$ cat config.mk
export PLATFORM = asap7
export DESIGN_NAME = stepper_multi_axis_ctrl
export DESIGN_NICKNAME = d
export VERILOG_FILES = /design/src/rtl/stepper_pkg.sv /design/src/rtl/stepper_axis.sv /design/src/rtl/stepper_multi_axis_ctrl.sv
export SDC_FILE = /design/constraint.sdc
export NUM_CORES = 2
export LEC_CHECK = 0
export ABC_AREA = 1
export ABC_CLOCK_PERIOD_IN_PS = 1340
export BUFFER_PORTS_ARGS = -buffer_cell BUFx4_ASAP7_75t_R
export CORE_ASPECT_RATIO = 2
export CORE_MARGIN = 1.2
export CORE_UTILIZATION = 56
export CORNER = TC
export CTS_BUF_LIST = BUFx8_ASAP7_75t_R
export DETAILED_ROUTE_END_ITERATION = 10
export PLACE_DENSITY = 0.76
export SYNTH_ARGS = -nofsm -noshare
export SYNTH_HDL_FRONTEND = slang
export SYNTH_SLANG_ARGS = --single-unit
$ cat constraint.sdc
# times in ps, capacitances in fF
create_clock -name avs_clk -period 1340 [get_ports avs_clk]
set_clock_uncertainty 5 [all_clocks]
set_input_delay 201 -clock avs_clk [delete_from_list [all_inputs] [get_ports avs_clk]]
set_output_delay 201 -clock avs_clk [all_outputs]
set_load 5 [all_outputs]
$ cat src/rtl/stepper_pkg.sv
// Shared definitions for the multi-axis stepper controller: FSM encoding, register map, CONTROL bits.
// Latency: n/a (types and constants only).
// Backpressure: n/a.
package stepper_pkg;

    typedef enum logic [1:0] {
        ST_IDLE   = 2'd0,
        ST_ACCEL  = 2'd1,
        ST_CRUISE = 2'd2,
        ST_DECEL  = 2'd3
    } axis_state_t;

    localparam logic [2:0] REG_CONTROL    = 3'd0;
    localparam logic [2:0] REG_POSITION   = 3'd1;
    localparam logic [2:0] REG_TARGET_DIV = 3'd2;
    localparam logic [2:0] REG_START_DIV  = 3'd3;
    localparam logic [2:0] REG_ACCEL      = 3'd4;
    localparam logic [2:0] REG_DISTANCE   = 3'd5;
    localparam logic [2:0] REG_STATUS     = 3'd6;
    localparam logic [2:0] REG_ID         = 3'd7;

    localparam int CTRL_RUN  = 0;
    localparam int CTRL_MODE = 1;
    localparam int CTRL_DIR  = 2;

    localparam logic [31:0] READ_DEFAULT = 32'h0000ABCD;

endpackage

$ cat src/rtl/stepper_axis.sv
// One stepper axis: register file, IDLE/ACCEL/CRUISE/DECEL FSM, period counter and linear ramp.
// Latency: register writes take effect next clock; step rises the first clock after a start.
// Backpressure: none, writes are always accepted. Optional STEPPER_LIMIT_EN adds the lim_n end switch.
module stepper_axis
    import stepper_pkg::*;
#(
    parameter int PULSE_W = 4,
    parameter int DEF_DIV = 100000
) (
    input  logic        clk,
    input  logic        rst_n,
    input  logic        wr_vld,
    input  logic [2:0]  wr_reg,
    input  logic [31:0] wr_dat,
    input  logic [2:0]  rd_reg,
    output logic [31:0] rd_dat,
    output logic        en,
    output logic        step,
    output logic        dir
`ifdef STEPPER_LIMIT_EN
    ,
    input  logic        lim_n
`endif
);
    localparam logic [31:0] PW_L      = 32'(PULSE_W);
    localparam logic [31:0] PER_MIN   = 32'(2 * PULSE_W);
    localparam logic [31:0] DEF_DIV_L = 32'(DEF_DIV);

    axis_state_t state_q, state_d;
    logic [31:0] cur_div_q, cur_div_d;
    logic [31:0] cnt_q, cnt_d;
    logic [31:0] remaining_q, remaining_d;
    logic [31:0] ramp_steps_q, ramp_steps_d;
    logic [31:0] position_q, position_d;
    logic [31:0] target_div_q, target_div_d;
    logic [31:0] start_div_q, start_div_d;
    logic [31:0] accel_q, accel_d;
    logic [31:0] distance_q, distance_d;
    logic        mode_q, mode_d;
    logic        dir_q, dir_d;
    logic        done_q, done_d;
    logic        lim_hit_q, lim_hit_d;

    logic        moving, lim_low, step_evt, boundary, pulse_end;
    logic        wr_ctrl, start_req, stop_req, decel_due;
    logic [31:0] period, acc_div, dec_div;

`ifdef STEPPER_LIMIT_EN
    assign lim_low = ~lim_n;
`else
    assign lim_low = 1'b0;
`endif

    // Timing points within the current step period and saturating ramp targets
    always_comb begin
        moving    = (state_q != ST_IDLE);
        period    = (cur_div_q > PER_MIN) ? cur_div_q : PER_MIN;
        step_evt  = moving && (cnt_q == 32'd0);
        boundary  = moving && (cnt_q == period - 32'd1);
        pulse_end = moving && (cnt_q == PW_L - 32'd1);
        wr_ctrl   = wr_vld && (wr_reg == REG_CONTROL);
        start_req = wr_ctrl && wr_dat[CTRL_RUN] && !moving;
        stop_req  = wr_ctrl && !wr_dat[CTRL_RUN] && moving;
        decel_due = mode_q && (remaining_q <= ramp_steps_q);
        acc_div   = ((cur_div_q > target_div_q) && ((cur_div_q - target_div_q) > accel_q))
                    ? cur_div_q - accel_q : target_div_q;
        dec_div   = ((cur_div_q < start_div_q) && ((start_div_q - cur_div_q) > accel_q))
                    ? cur_div_q + accel_q : start_div_q;
    end

    // Register writes, start/stop handling and the per-step FSM
    always_comb begin
        state_d      = state_q;
        cur_div_d    = cur_div_q;
        cnt_d        = cnt_q;
        remaining_d  = remaining_q;
        ramp_steps_d = ramp_steps_q;
        position_d   = position_q;
        target_div_d = target_div_q;
        start_div_d  = start_div_q;
        accel_d      = accel_q;
        distance_d   = distance_q;
        mode_d       = mode_q;
        dir_d        = dir_q;
        done_d       = done_q;
        lim_hit_d    = lim_hit_q;

        if (wr_vld) begin
            case (wr_reg)
                REG_TARGET_DIV: target_div_d = wr_dat;
                REG_START_DIV:  start_div_d  = wr_dat;
                REG_ACCEL:      accel_d      = wr_dat;
                REG_DISTANCE:   distance_d   = wr_dat;
                default: ;
            endcase
        end

        if (!moving) begin
            cnt_d = 32'd0;
            // mode and dir only change while idle
            if (wr_ctrl) begin
                mode_d = wr_dat[CTRL_MODE];
                dir_d  = wr_dat[CTRL_DIR];
            end
            if (start_req && !lim_low) begin
                done_d       = 1'b0;
                lim_hit_d    = 1'b0;
                ramp_steps_d = 32'd0;
                remaining_d  = distance_q;
                if (wr_dat[CTRL_MODE] && (distance_q == 32'd0)) begin
                    done_d = 1'b1;
                end else if (accel_q == 32'd0) begin
                    // No ramp: run straight at the cruise period
                    cur_div_d = target_div_q;
                    state_d   = ST_CRUISE;
                end else begin
                    cur_div_d = start_div_q;
                    state_d   = ST_ACCEL;
                end
            end
        end else begin
            cnt_d = boundary ? 32'd0 : cnt_q + 32'd1;
            if (step_evt) begin
                position_d = dir_q ? position_q + 32'd1 : position_q - 32'd1;
                if (mode_q) begin
                    remaining_d = remaining_q - 32'd1;
                end
                if (state_q == ST_ACCEL) begin
                    ramp_steps_d = ramp_steps_q + 32'd1;
                end
            end
            // Period changes only at the end of a step period
            if (boundary) begin
                case (state_q)
                    ST_ACCEL: begin
                        if (decel_due) begin
                            state_d   = ST_DECEL;
                            cur_div_d = dec_div;
                        end else begin
                            cur_div_d = acc_div;
                            if (acc_div == target_div_q) begin
                                state_d = ST_CRUISE;
                            end
                        end
                    end
                    ST_CRUISE: begin
                        if (decel_due) begin
                            state_d   = ST_DECEL;
                            cur_div_d = dec_div;
                        end else begin
                            cur_div_d = target_div_q;
                        end
                    end
                    default: cur_div_d = dec_div;
                endcase
            end
            // Finish once the last pulse has had its full high time
            if (mode_q && pulse_end && (remaining_d == 32'd0)) begin
                state_d = ST_IDLE;
                done_d  = 1'b1;
            end
            if (stop_req) begin
                state_d = ST_IDLE;
            end
            if (lim_low) begin
                state_d   = ST_IDLE;
                lim_hit_d = 1'b1;
            end
            if (state_d == ST_IDLE) begin
                cnt_d = 32'd0;
            end
        end

        // A clear request wins over a step in the same clock
        if (wr_vld && (wr_reg == REG_POSITION) && wr_dat[0]) begin
            position_d = 32'd0;
        end
    end

    // State and register flops with synchronous active-low reset
    always_ff @(posedge clk) begin
        if (!rst_n) begin
            state_q      <= ST_IDLE;
            cur_div_q    <= DEF_DIV_L;
            cnt_q        <= 32'd0;
            remaining_q  <= 32'd0;
            ramp_steps_q <= 32'd0;
            position_q   <= 32'd0;
            target_div_q <= DEF_DIV_L;
            start_div_q  <= DEF_DIV_L;
            accel_q      <= 32'd0;
            distance_q   <= 32'd0;
            mode_q       <= 1'b0;
            dir_q        <= 1'b0;
            done_q       <= 1'b0;
            lim_hit_q    <= 1'b0;
        end else begin
            state_q      <= state_d;
            cur_div_q    <= cur_div_d;
            cnt_q        <= cnt_d;
            remaining_q  <= remaining_d;
            ramp_steps_q <= ramp_steps_d;
            position_q   <= position_d;
            target_div_q <= target_div_d;
            start_div_q  <= start_div_d;
            accel_q      <= accel_d;
            distance_q   <= distance_d;
            mode_q       <= mode_d;
            dir_q        <= dir_d;
            done_q       <= done_d;
            lim_hit_q    <= lim_hit_d;
        end
    end

    assign en   = moving;
    assign step = moving && (cnt_q < PW_L);
    assign dir  = dir_q;

    // Register read mux; run bit reads back as the live busy flag
    always_comb begin
        rd_dat = READ_DEFAULT;
        case (rd_reg)
            REG_CONTROL:    rd_dat = {29'd0, dir_q, mode_q, moving};
            REG_POSITION:   rd_dat = position_q;
            REG_TARGET_DIV: rd_dat = target_div_q;
            REG_START_DIV:  rd_dat = start_div_q;
            REG_ACCEL:      rd_dat = accel_q;
            REG_DISTANCE:   rd_dat = distance_q;
            REG_STATUS:     rd_dat = {28'd0, lim_hit_q, (state_q == ST_DECEL), done_q, moving};
            REG_ID:         rd_dat = READ_DEFAULT;
            default:        rd_dat = READ_DEFAULT;
        endcase
    end

endmodule

$ cat src/rtl/stepper_multi_axis_ctrl.sv
// Avalon-MM slave with N_AXES step/dir/enable channels; address = {axis index, register[2:0]}.
// Latency: readdata registered, valid 1 clock after cs&read; writes land the next clock.
// Backpressure: none (no waitrequest). Optional STEPPER_LIMIT_EN adds lim_n[N_AXES-1:0].
module stepper_multi_axis_ctrl
    import stepper_pkg::*;
#(
    parameter int N_AXES  = 2,
    parameter int PULSE_W = 4,
    parameter int DEF_DIV = 100000
) (
    input  logic                        avs_clk,
    input  logic                        avs_reset_n,
    input  logic                        avs_cs,
    input  logic [$clog2(N_AXES)+2:0]   avs_address,
    input  logic                        avs_write,
    input  logic [31:0]                 avs_writedata,
    input  logic                        avs_read,
    output logic [31:0]                 avs_readdata,
    output logic [N_AXES-1:0]           en,
    output logic [N_AXES-1:0]           step,
    output logic [N_AXES-1:0]           dir
`ifdef STEPPER_LIMIT_EN
    ,
    input  logic [N_AXES-1:0]           lim_n
`endif
);
    localparam int AW = $clog2(N_AXES) + 3;

    logic [AW-1:0] axis_sel;
    logic [2:0]    reg_sel;
    logic [31:0]   axis_rd [N_AXES];
    logic [31:0]   readdata_q, readdata_d;

    assign axis_sel = avs_address >> 3;
    assign reg_sel  = avs_address[2:0];

    for (genvar i = 0; i < N_AXES; i++) begin : g_axis
        logic wr_vld_i;
        assign wr_vld_i = avs_cs && avs_write && (axis_sel == AW'(i));

        stepper_axis #(
            .PULSE_W (PULSE_W),
            .DEF_DIV (DEF_DIV)
        ) u_axis (
            .clk    (avs_clk),
            .rst_n  (avs_reset_n),
            .wr_vld (wr_vld_i),
            .wr_reg (reg_sel),
            .wr_dat (avs_writedata),
            .rd_reg (reg_sel),
            .rd_dat (axis_rd[i]),
            .en     (en[i]),
            .step   (step[i]),
            .dir    (dir[i])
`ifdef STEPPER_LIMIT_EN
            ,
            .lim_n  (lim_n[i])
`endif
        );
    end

    // Select the addressed axis; indices beyond N_AXES read the default pattern
    always_comb begin
        readdata_d = readdata_q;
        if (avs_cs && avs_read) begin
            readdata_d = READ_DEFAULT;
            for (int i = 0; i < N_AXES; i++) begin
                if (axis_sel == AW'(i)) begin
                    readdata_d = axis_rd[i];
                end
            end
        end
    end

    // Registered read data, held between reads
    always_ff @(posedge avs_clk) begin
        if (!avs_reset_n) begin
            readdata_q <= 32'd0;
        end else begin
            readdata_q <= readdata_d;
        end
    end

    assign avs_readdata = readdata_q;

endmodule

== Yosys cells after proc, flatten, opt, wreduce, memory -nomap -nowiden ==
Cells that the tools add are included.
Word-level totals
  bits in registers: 620
  output and inout port bits: 38
  word-level logic and storage cells: 260
Cells by class
  reductions and logical operators: 83
  eq/ne operators: 29
  bitwise operators: 3
  $add $sub $neg: 20
  magnitude comparators: 14
  mux-type cells: 82
Operator list (number)
  two-way mux 32 bit: 42
  one-hot mux 32 bit (8 select lines): 2
  zero test 32 bit: 8
  adder 32 x 1 -> 32 bit, second input constant: 6
  greater-than comparator 32 bit: 6
  subtractor 32 x 1 -> 32 bit, second input constant: 6
  subtractor 32 bit: 6
  equality test 32 bit: 4
  one-hot mux 32 bit (2 select lines): 2
  adder 32 bit: 2
  equality test 32 x 2 -> 1 bit, second input constant: 2
  greater-than comparator 32 x 4 -> 1 bit, second input constant: 2
  <= comparator 32 bit: 2
  < comparator 32 x 3 -> 1 bit, second input constant: 2
  < comparator 32 bit: 2
  two-way mux 2 bit: 22
  logical AND 1 bit: 38
  AND reduction 2 bit: 18
  inequality test 2 bit, second input constant: 8
  equality test 3 bit, second input constant: 4
  two-way mux 1 bit: 12
  AND reduction 3 bit: 4
  equality test 2 bit, second input constant: 4
  one-hot mux 2 bit (2 select lines): 2
  12 further kinds: 25

== Longest topological paths before layout ==
  word-level depth: 14
  mapped depth: 36
  gate-level depth less buffers: 33

== Cells and area by module ==
A second synthesis with hierarchy kept.
Unflattened totals
  cell total of the unflattened synthesis: 9034
  area, all modules: 1004.154 µm²
By module, submodules not included
  stepper_axis (g_axis[0].u_axis): cells an instance 4446, sequential area each 85.439 µm², instances 1, area each 497.965 µm²
  stepper_axis (g_axis[1].u_axis): cells an instance 4311, sequential area each 85.439 µm², instances 1, area each 475.425 µm²
  stepper_multi_axis_ctrl: cells an instance 277, sequential area each 9.331 µm², instances 1, area each 30.764 µm²

== Worst setup path before layout ==
Ideal clock, no wire load.
  path type: reg-to-reg
  from: register g_axis[1].u_axis.dir_q
  to: register g_axis[1].u_axis.position_q[30]
  buffers on the path: 4
  arrival time: 807.2 ps
  setup slack: 507.5 ps
  cell stages (with the launch flop): 34
  period minus slack after synthesis: 832.5 ps
  path through: DFFHQNx1 -> BUFx2 -> BUFx2 -> BUFx2 -> BUFx2 -> XOR2x2 -> NOR2x1 -> AO221x1 -> NAND2x1 -> AO21x1 -> AND2x2 -> FAx1 -> INVx1 -> FAx1 -> INVx1 -> NOR2x1 -> AOI21x1 -> OA21x2 -> NOR2x1 -> AO21x1 -> AO21x1 -> AND3x1 -> AOI211x1 -> OA21x2 -> NOR2x1 -> AO21x1 -> AND3x1 -> OR3x1 -> INVx1 -> OA21x2 -> OAI21x1 -> AO21x1 -> XOR2x2 -> NOR2x1
RTL lines
  start: declaration: line stepper_axis.sv:40  | logic dir_q, dir_d;
  start signal: assignment: line stepper_axis.sv:209  | dir_q <= dir_d;
  end signal: assignment: line stepper_axis.sv:203  | position_q <= position_d;
  end: declaration: line stepper_axis.sv:34  | logic [31:0] position_q, position_d;

== Worst setup path after layout ==
  from: register g_axis[1].u_axis.cur_div_q[1]
  to: register g_axis[1].u_axis.cnt_q[18]
Between the ends
  cells in the longest elaborated chain, start to end: 14
  elaborated cells between the ends (all ways): 21
  classes of those cells: add/sub: 3; order compare: 3; eq/ne: 2; mux: 9; reduce/logical: 4
Ends and longest elaborated chain
  start: declaration: line stepper_axis.sv:30  | logic [31:0] cur_div_q, cur_div_d;
  start signal: assignment: line stepper_axis.sv:199  | cur_div_q <= cur_div_d;
  subtractor 32 bit: line stepper_axis.sv:65  | acc_div = ((cur_div_q > target_div_q) && ((cur_div_q - target_div_q) > accel_q))
  greater-than comparator 32 bit: line stepper_axis.sv:65
  logical AND 1 bit: line stepper_axis.sv:65
  two-way mux 32 bit: line stepper_axis.sv:66  | ? cur_div_q - accel_q : target_div_q;
  equality test 32 bit: line stepper_axis.sv:141  | if (acc_div == target_div_q) begin
  two-way mux 2 bit: line stepper_axis.sv:141
  two-way mux 2 bit: line stepper_axis.sv:136  | if (decel_due) begin
  one-hot mux 2 bit (2 select lines): line stepper_axis.sv:134  | case (state_q)
  two-way mux 2 bit: line stepper_axis.sv:133  | if (boundary) begin
  two-way mux 2 bit: line stepper_axis.sv:158  | if (mode_q && pulse_end && (remaining_d == 32'd0)) begin
  two-way mux 2 bit: line stepper_axis.sv:162  | if (stop_req) begin
  two-way mux 2 bit: line stepper_axis.sv:98  | if (!moving) begin
  zero test 2 bit: line stepper_axis.sv:169  | if (state_d == ST_IDLE) begin
  OR reduction 4 bit (no source line) *
  end signal: assignment: line stepper_axis.sv:200  | cnt_q <= cnt_d;
  end: declaration: line stepper_axis.sv:31  | logic [31:0] cnt_q, cnt_d;
Mark *: on every way between the ends. The rest lies on a longest branch, timed or not. The select of a mux whose other input is x is not followed.
A chain may end at the register's enable or synchronous reset.

==> results by group <==
CTS
  – H-tree levels: 3
  – Num CTS Buffers: 74
  – Clock sinks: between 600 and 700
  – Clk buf depth: 3
  – CTS Hold Buffers Added: 0
  – CTS tree: built
  – Setup bufs post-CTS: 0
  – Later-pin clock latency in the skew report: ~110 ps
  – PostCTS Resize Cnt: 0
  – Clk slew on worst S/H paths: around 18 ps
  – CTS root buf: BUFx8

STA
  – Max Slew Vio Count: 0
  – Final setup viols: 0
  – Hold Vio Cnt, Final: 0
  – Total negative slack: 0 ps
  – Worst slew margin: 11.4%
  – Tcrit/Tclk final: 82.6%
  – RSZ-0062 raised after global routing: no
  – Worst slew pin tran: about 280 ps
  – Fmax: 903 MHz
  – Final worst path period need: 1107 ps

Placed design
  – Routability cong.: 0.748
  – Dpl cells: between 8000 and 9000
  – Port bufs: 78
  – HPWL after DPL: 27400 um

Synth
  – Avg Cell Area, Syn: about 0.11 um2
  – Cell variety after synth: 48
  – Post-synthesis compound-gate area fraction: 30.4%
  – Adder-Cell Fraction of Synth Area: less than 1%
  – Yosys top cell by area: DFFHQNx1
  – Syn_nets: 8669
  – Yosys warns: 1
  – Most common cell in the netlist: INVx1
  – XOR/XNOR share of the synthesized area: 11.5%
  – Commonest cells post-synth: INVx1, NOR2x1, AO21x1, NAND2x1, DFFHQNx1
  – Top cell type's share of synthesized area: a little under a fifth
  – Simple logic cell fraction of the synthesized area: 29.1%
  – Asr flop ratio synth: 0%
  – Sequential fraction of the synthesis area: a little under a fifth
  – Synth Register Bits: 618
  – Dominant cells by area after synthesis: DFFHQNx1, NOR2x1, XOR2x2, AO21x1, NAND2x1
  – Cell area after synthesis: 959 um2
  – Post-synth top flop: DFFHQNx1
  – Syn Inst Count: between 8000 and 9000
  – Largest family of logic cells by synthesized area: compound AO/OA/AOI/OAI gates

Finish
  – Antenna Cells: 0
  – Proportion of layout cells with a drive suffix above 1: 27.7%
  – Final Instance Count excl. Fillers: 8962
  – Layout area overhead: 1.17%
  – Nets: 8421
  – Final Util: a little under three fifths

Die
  – Initial core utilization: 56.3%
  – Row cnt: ~220
  – IO Count: 79
  – Die width: 31.7 um
  – Core Area: 1700 um2
  – Die height: 60.9 um
  – Die area: 1930 um2

Drt
  – DRT M2 WL: roughly 7500 um
  – M4 routed WL: 3340 um
  – TritonRoute pass-1 iters: 6
  – DRC: 0
  – Via density: between 8 and 9
  – Total wire length: 34200 um
  – Post-detailed-route count of antenna-violating nets: 0
  – DRT iter0 DRCs: 1642
  – M3 WL: approximately 17000 um
  – Via Count: 78900
  – Routed len/inst: 3.82 um

Worst setup path
  – Max incr delay on CP: 83 ps
  – Critical Path Start: g_axis[1].u_axis.cur_div_q[1]$_SDFFE_PN0P_
  – Worst endpoint data arrival time: 1194 ps
  – Req. time, crit path: 1426 ps
  – Slowest CP cell: DFFHQNx1
  – Worst Setup Start Kind: flop
  – CP Class: flop to flop
  – Critical path buffers and inverters: 7
  – Critical path endpoint category: flop
  – Crit path max-delay family: simple AND/OR/NAND/NOR gates
  – Worst-path maximum fanout: 47
  – CP most frequent cell: AOI21x1
  – Worst r2r src: g_axis[1].u_axis.cur_div_q[1]$_SDFFE_PN0P_

Pwr
  – P_leak: 1.01 uW
  – Max VDD drop: 1120 uV
  – Final Power: roughly 1900 uW
  – Pwr Density: 1930 nW/um2

Global routing
  – Congestion Overflow GR: 0
  – Vias in the first global route: 72400
  – First-pass GRT wire length: 46700 um
  – Overall routing resource usage: 20.5%
  – Largest net degree at the start of global routing: approximately 120

Outcome
  – Status: finished, final reports clean

Min path
  – Hold Crit Class: flop to flop
  – Hold Crit Start: g_axis[0].u_axis.ramp_steps_q[25]$_SDFFE_PN0P_

Flow run
  – Max Cap Viol: 0
==> placed cells by master (no fill, tap or decap), types with 79 or more instances in the layout <==
cell | netlist | final
AND2x2 | 515 | 515
AND3x1 | 269 | 269
AND4x1 | 79 | 79
AO21x1 | 707 | 705
AO32x1 | 128 | 128
AOI21x1 | 436 | 436
BUFx8 | 0 | 87
DFFHQNx1 | 618 | 617
INVx1 | 1191 | 1210
NAND2x1 | 679 | 679
NAND3x1 | 115 | 115
NOR2x1 | 890 | 890
OA211x2 | 187 | 187
OA21x2 | 510 | 510
OAI21x1 | 382 | 382
OR3x1 | 111 | 111
XNOR2x2 | 248 | 248
XOR2x2 | 431 | 431
==> cell type report <==
class                      count  area [um2]
fill                        9375         733
multi-input combinational   6313         688
sequential                   618         180
inverter                    1223        54.1
tap                          541        15.8
clock buffer                  87        15.2
timing repair buffer         135        13.7
clock inverter                45        3.60
==> kinds of logic (layout without fill, tap and decap cells) <==
logic type | Yosys count | in the layout
flip-flops | 618 | 618
AND/OR/NAND/NOR | 2941 | 2941
buffers and inverters | 1682 | 1490
adder cells (fa/ha/maj) | 46 | 46
XOR/XNOR | 685 | 685
AO/OA/AOI/OAI | 2641 | 2641
==> per-stage QoR <==
step	cell area, um2	setup slack (ps)	hold slack, ps
final	970	233	48.5
after global routing	970	208	50.6
after CTS	970	258	48.9
after detailed placement	952	272	48.3
after global placement	951	287	48.3
after floorplan	959	507	46.4
==> flip-flops by register name (all words and copies together), names as in the netlist <==
| signal | count |
|---|---|
| g_axis.u_axis.target_div_q | 64 |
| g_axis.u_axis.done_q | 2 |
| avs_readdata | 32 |
| g_axis.u_axis.ramp_steps_q | 64 |
| g_axis.u_axis.cur_div_q | 64 |
| g_axis.u_axis.cnt_q | 64 |
| g_axis.u_axis.dir | 2 |
| g_axis.u_axis.position_q | 64 |
| g_axis.u_axis.distance_q | 64 |
| g_axis.u_axis.start_div_q | 64 |
| g_axis.u_axis.state_q | 4 |
| g_axis.u_axis.accel_q | 64 |
| g_axis.u_axis.mode_q | 2 |
| g_axis.u_axis.remaining_q | 64 |
==> per-layer routing <==
| metal | track usage [%] | vias up | share of wire (%) |
|---|---|---|---|
| M7 | 1.13 | - | 0.68 |
| M6 | 0.0224 | 33 | 0.091 |
| M5 | 20.8 | 53 | 17 |
| M4 | 4.33 | 1792 | 9.8 |
| M3 | 45.3 | 6387 | 51 |
| M2 | 29.5 | 42400 | 22 |
| M1 | - | 28200 | - |
==> final timing paths <==
check | slack, ps | end | depth (start not counted)
worst max-delay path | 233 | g_axis[1].u_axis.cnt_q[18]$_SDFF_PP0_ | 32
worst min-delay path | 48 | g_axis[0].u_axis.ramp_steps_q[25]$_SDFFE_PN0P_ | 1
worst min register to register | 48 | g_axis[0].u_axis.ramp_steps_q[25]$_SDFFE_PN0P_ | 1
worst max register to register | 233 | g_axis[1].u_axis.cnt_q[18]$_SDFF_PP0_ | 32
==> power breakdown <==
group / internal, uW / switching, uW
Combinational: 320 / 517
Clock: 229 / 232
Sequential: 557 / 14.8
(Power assumes the default switching activity.)
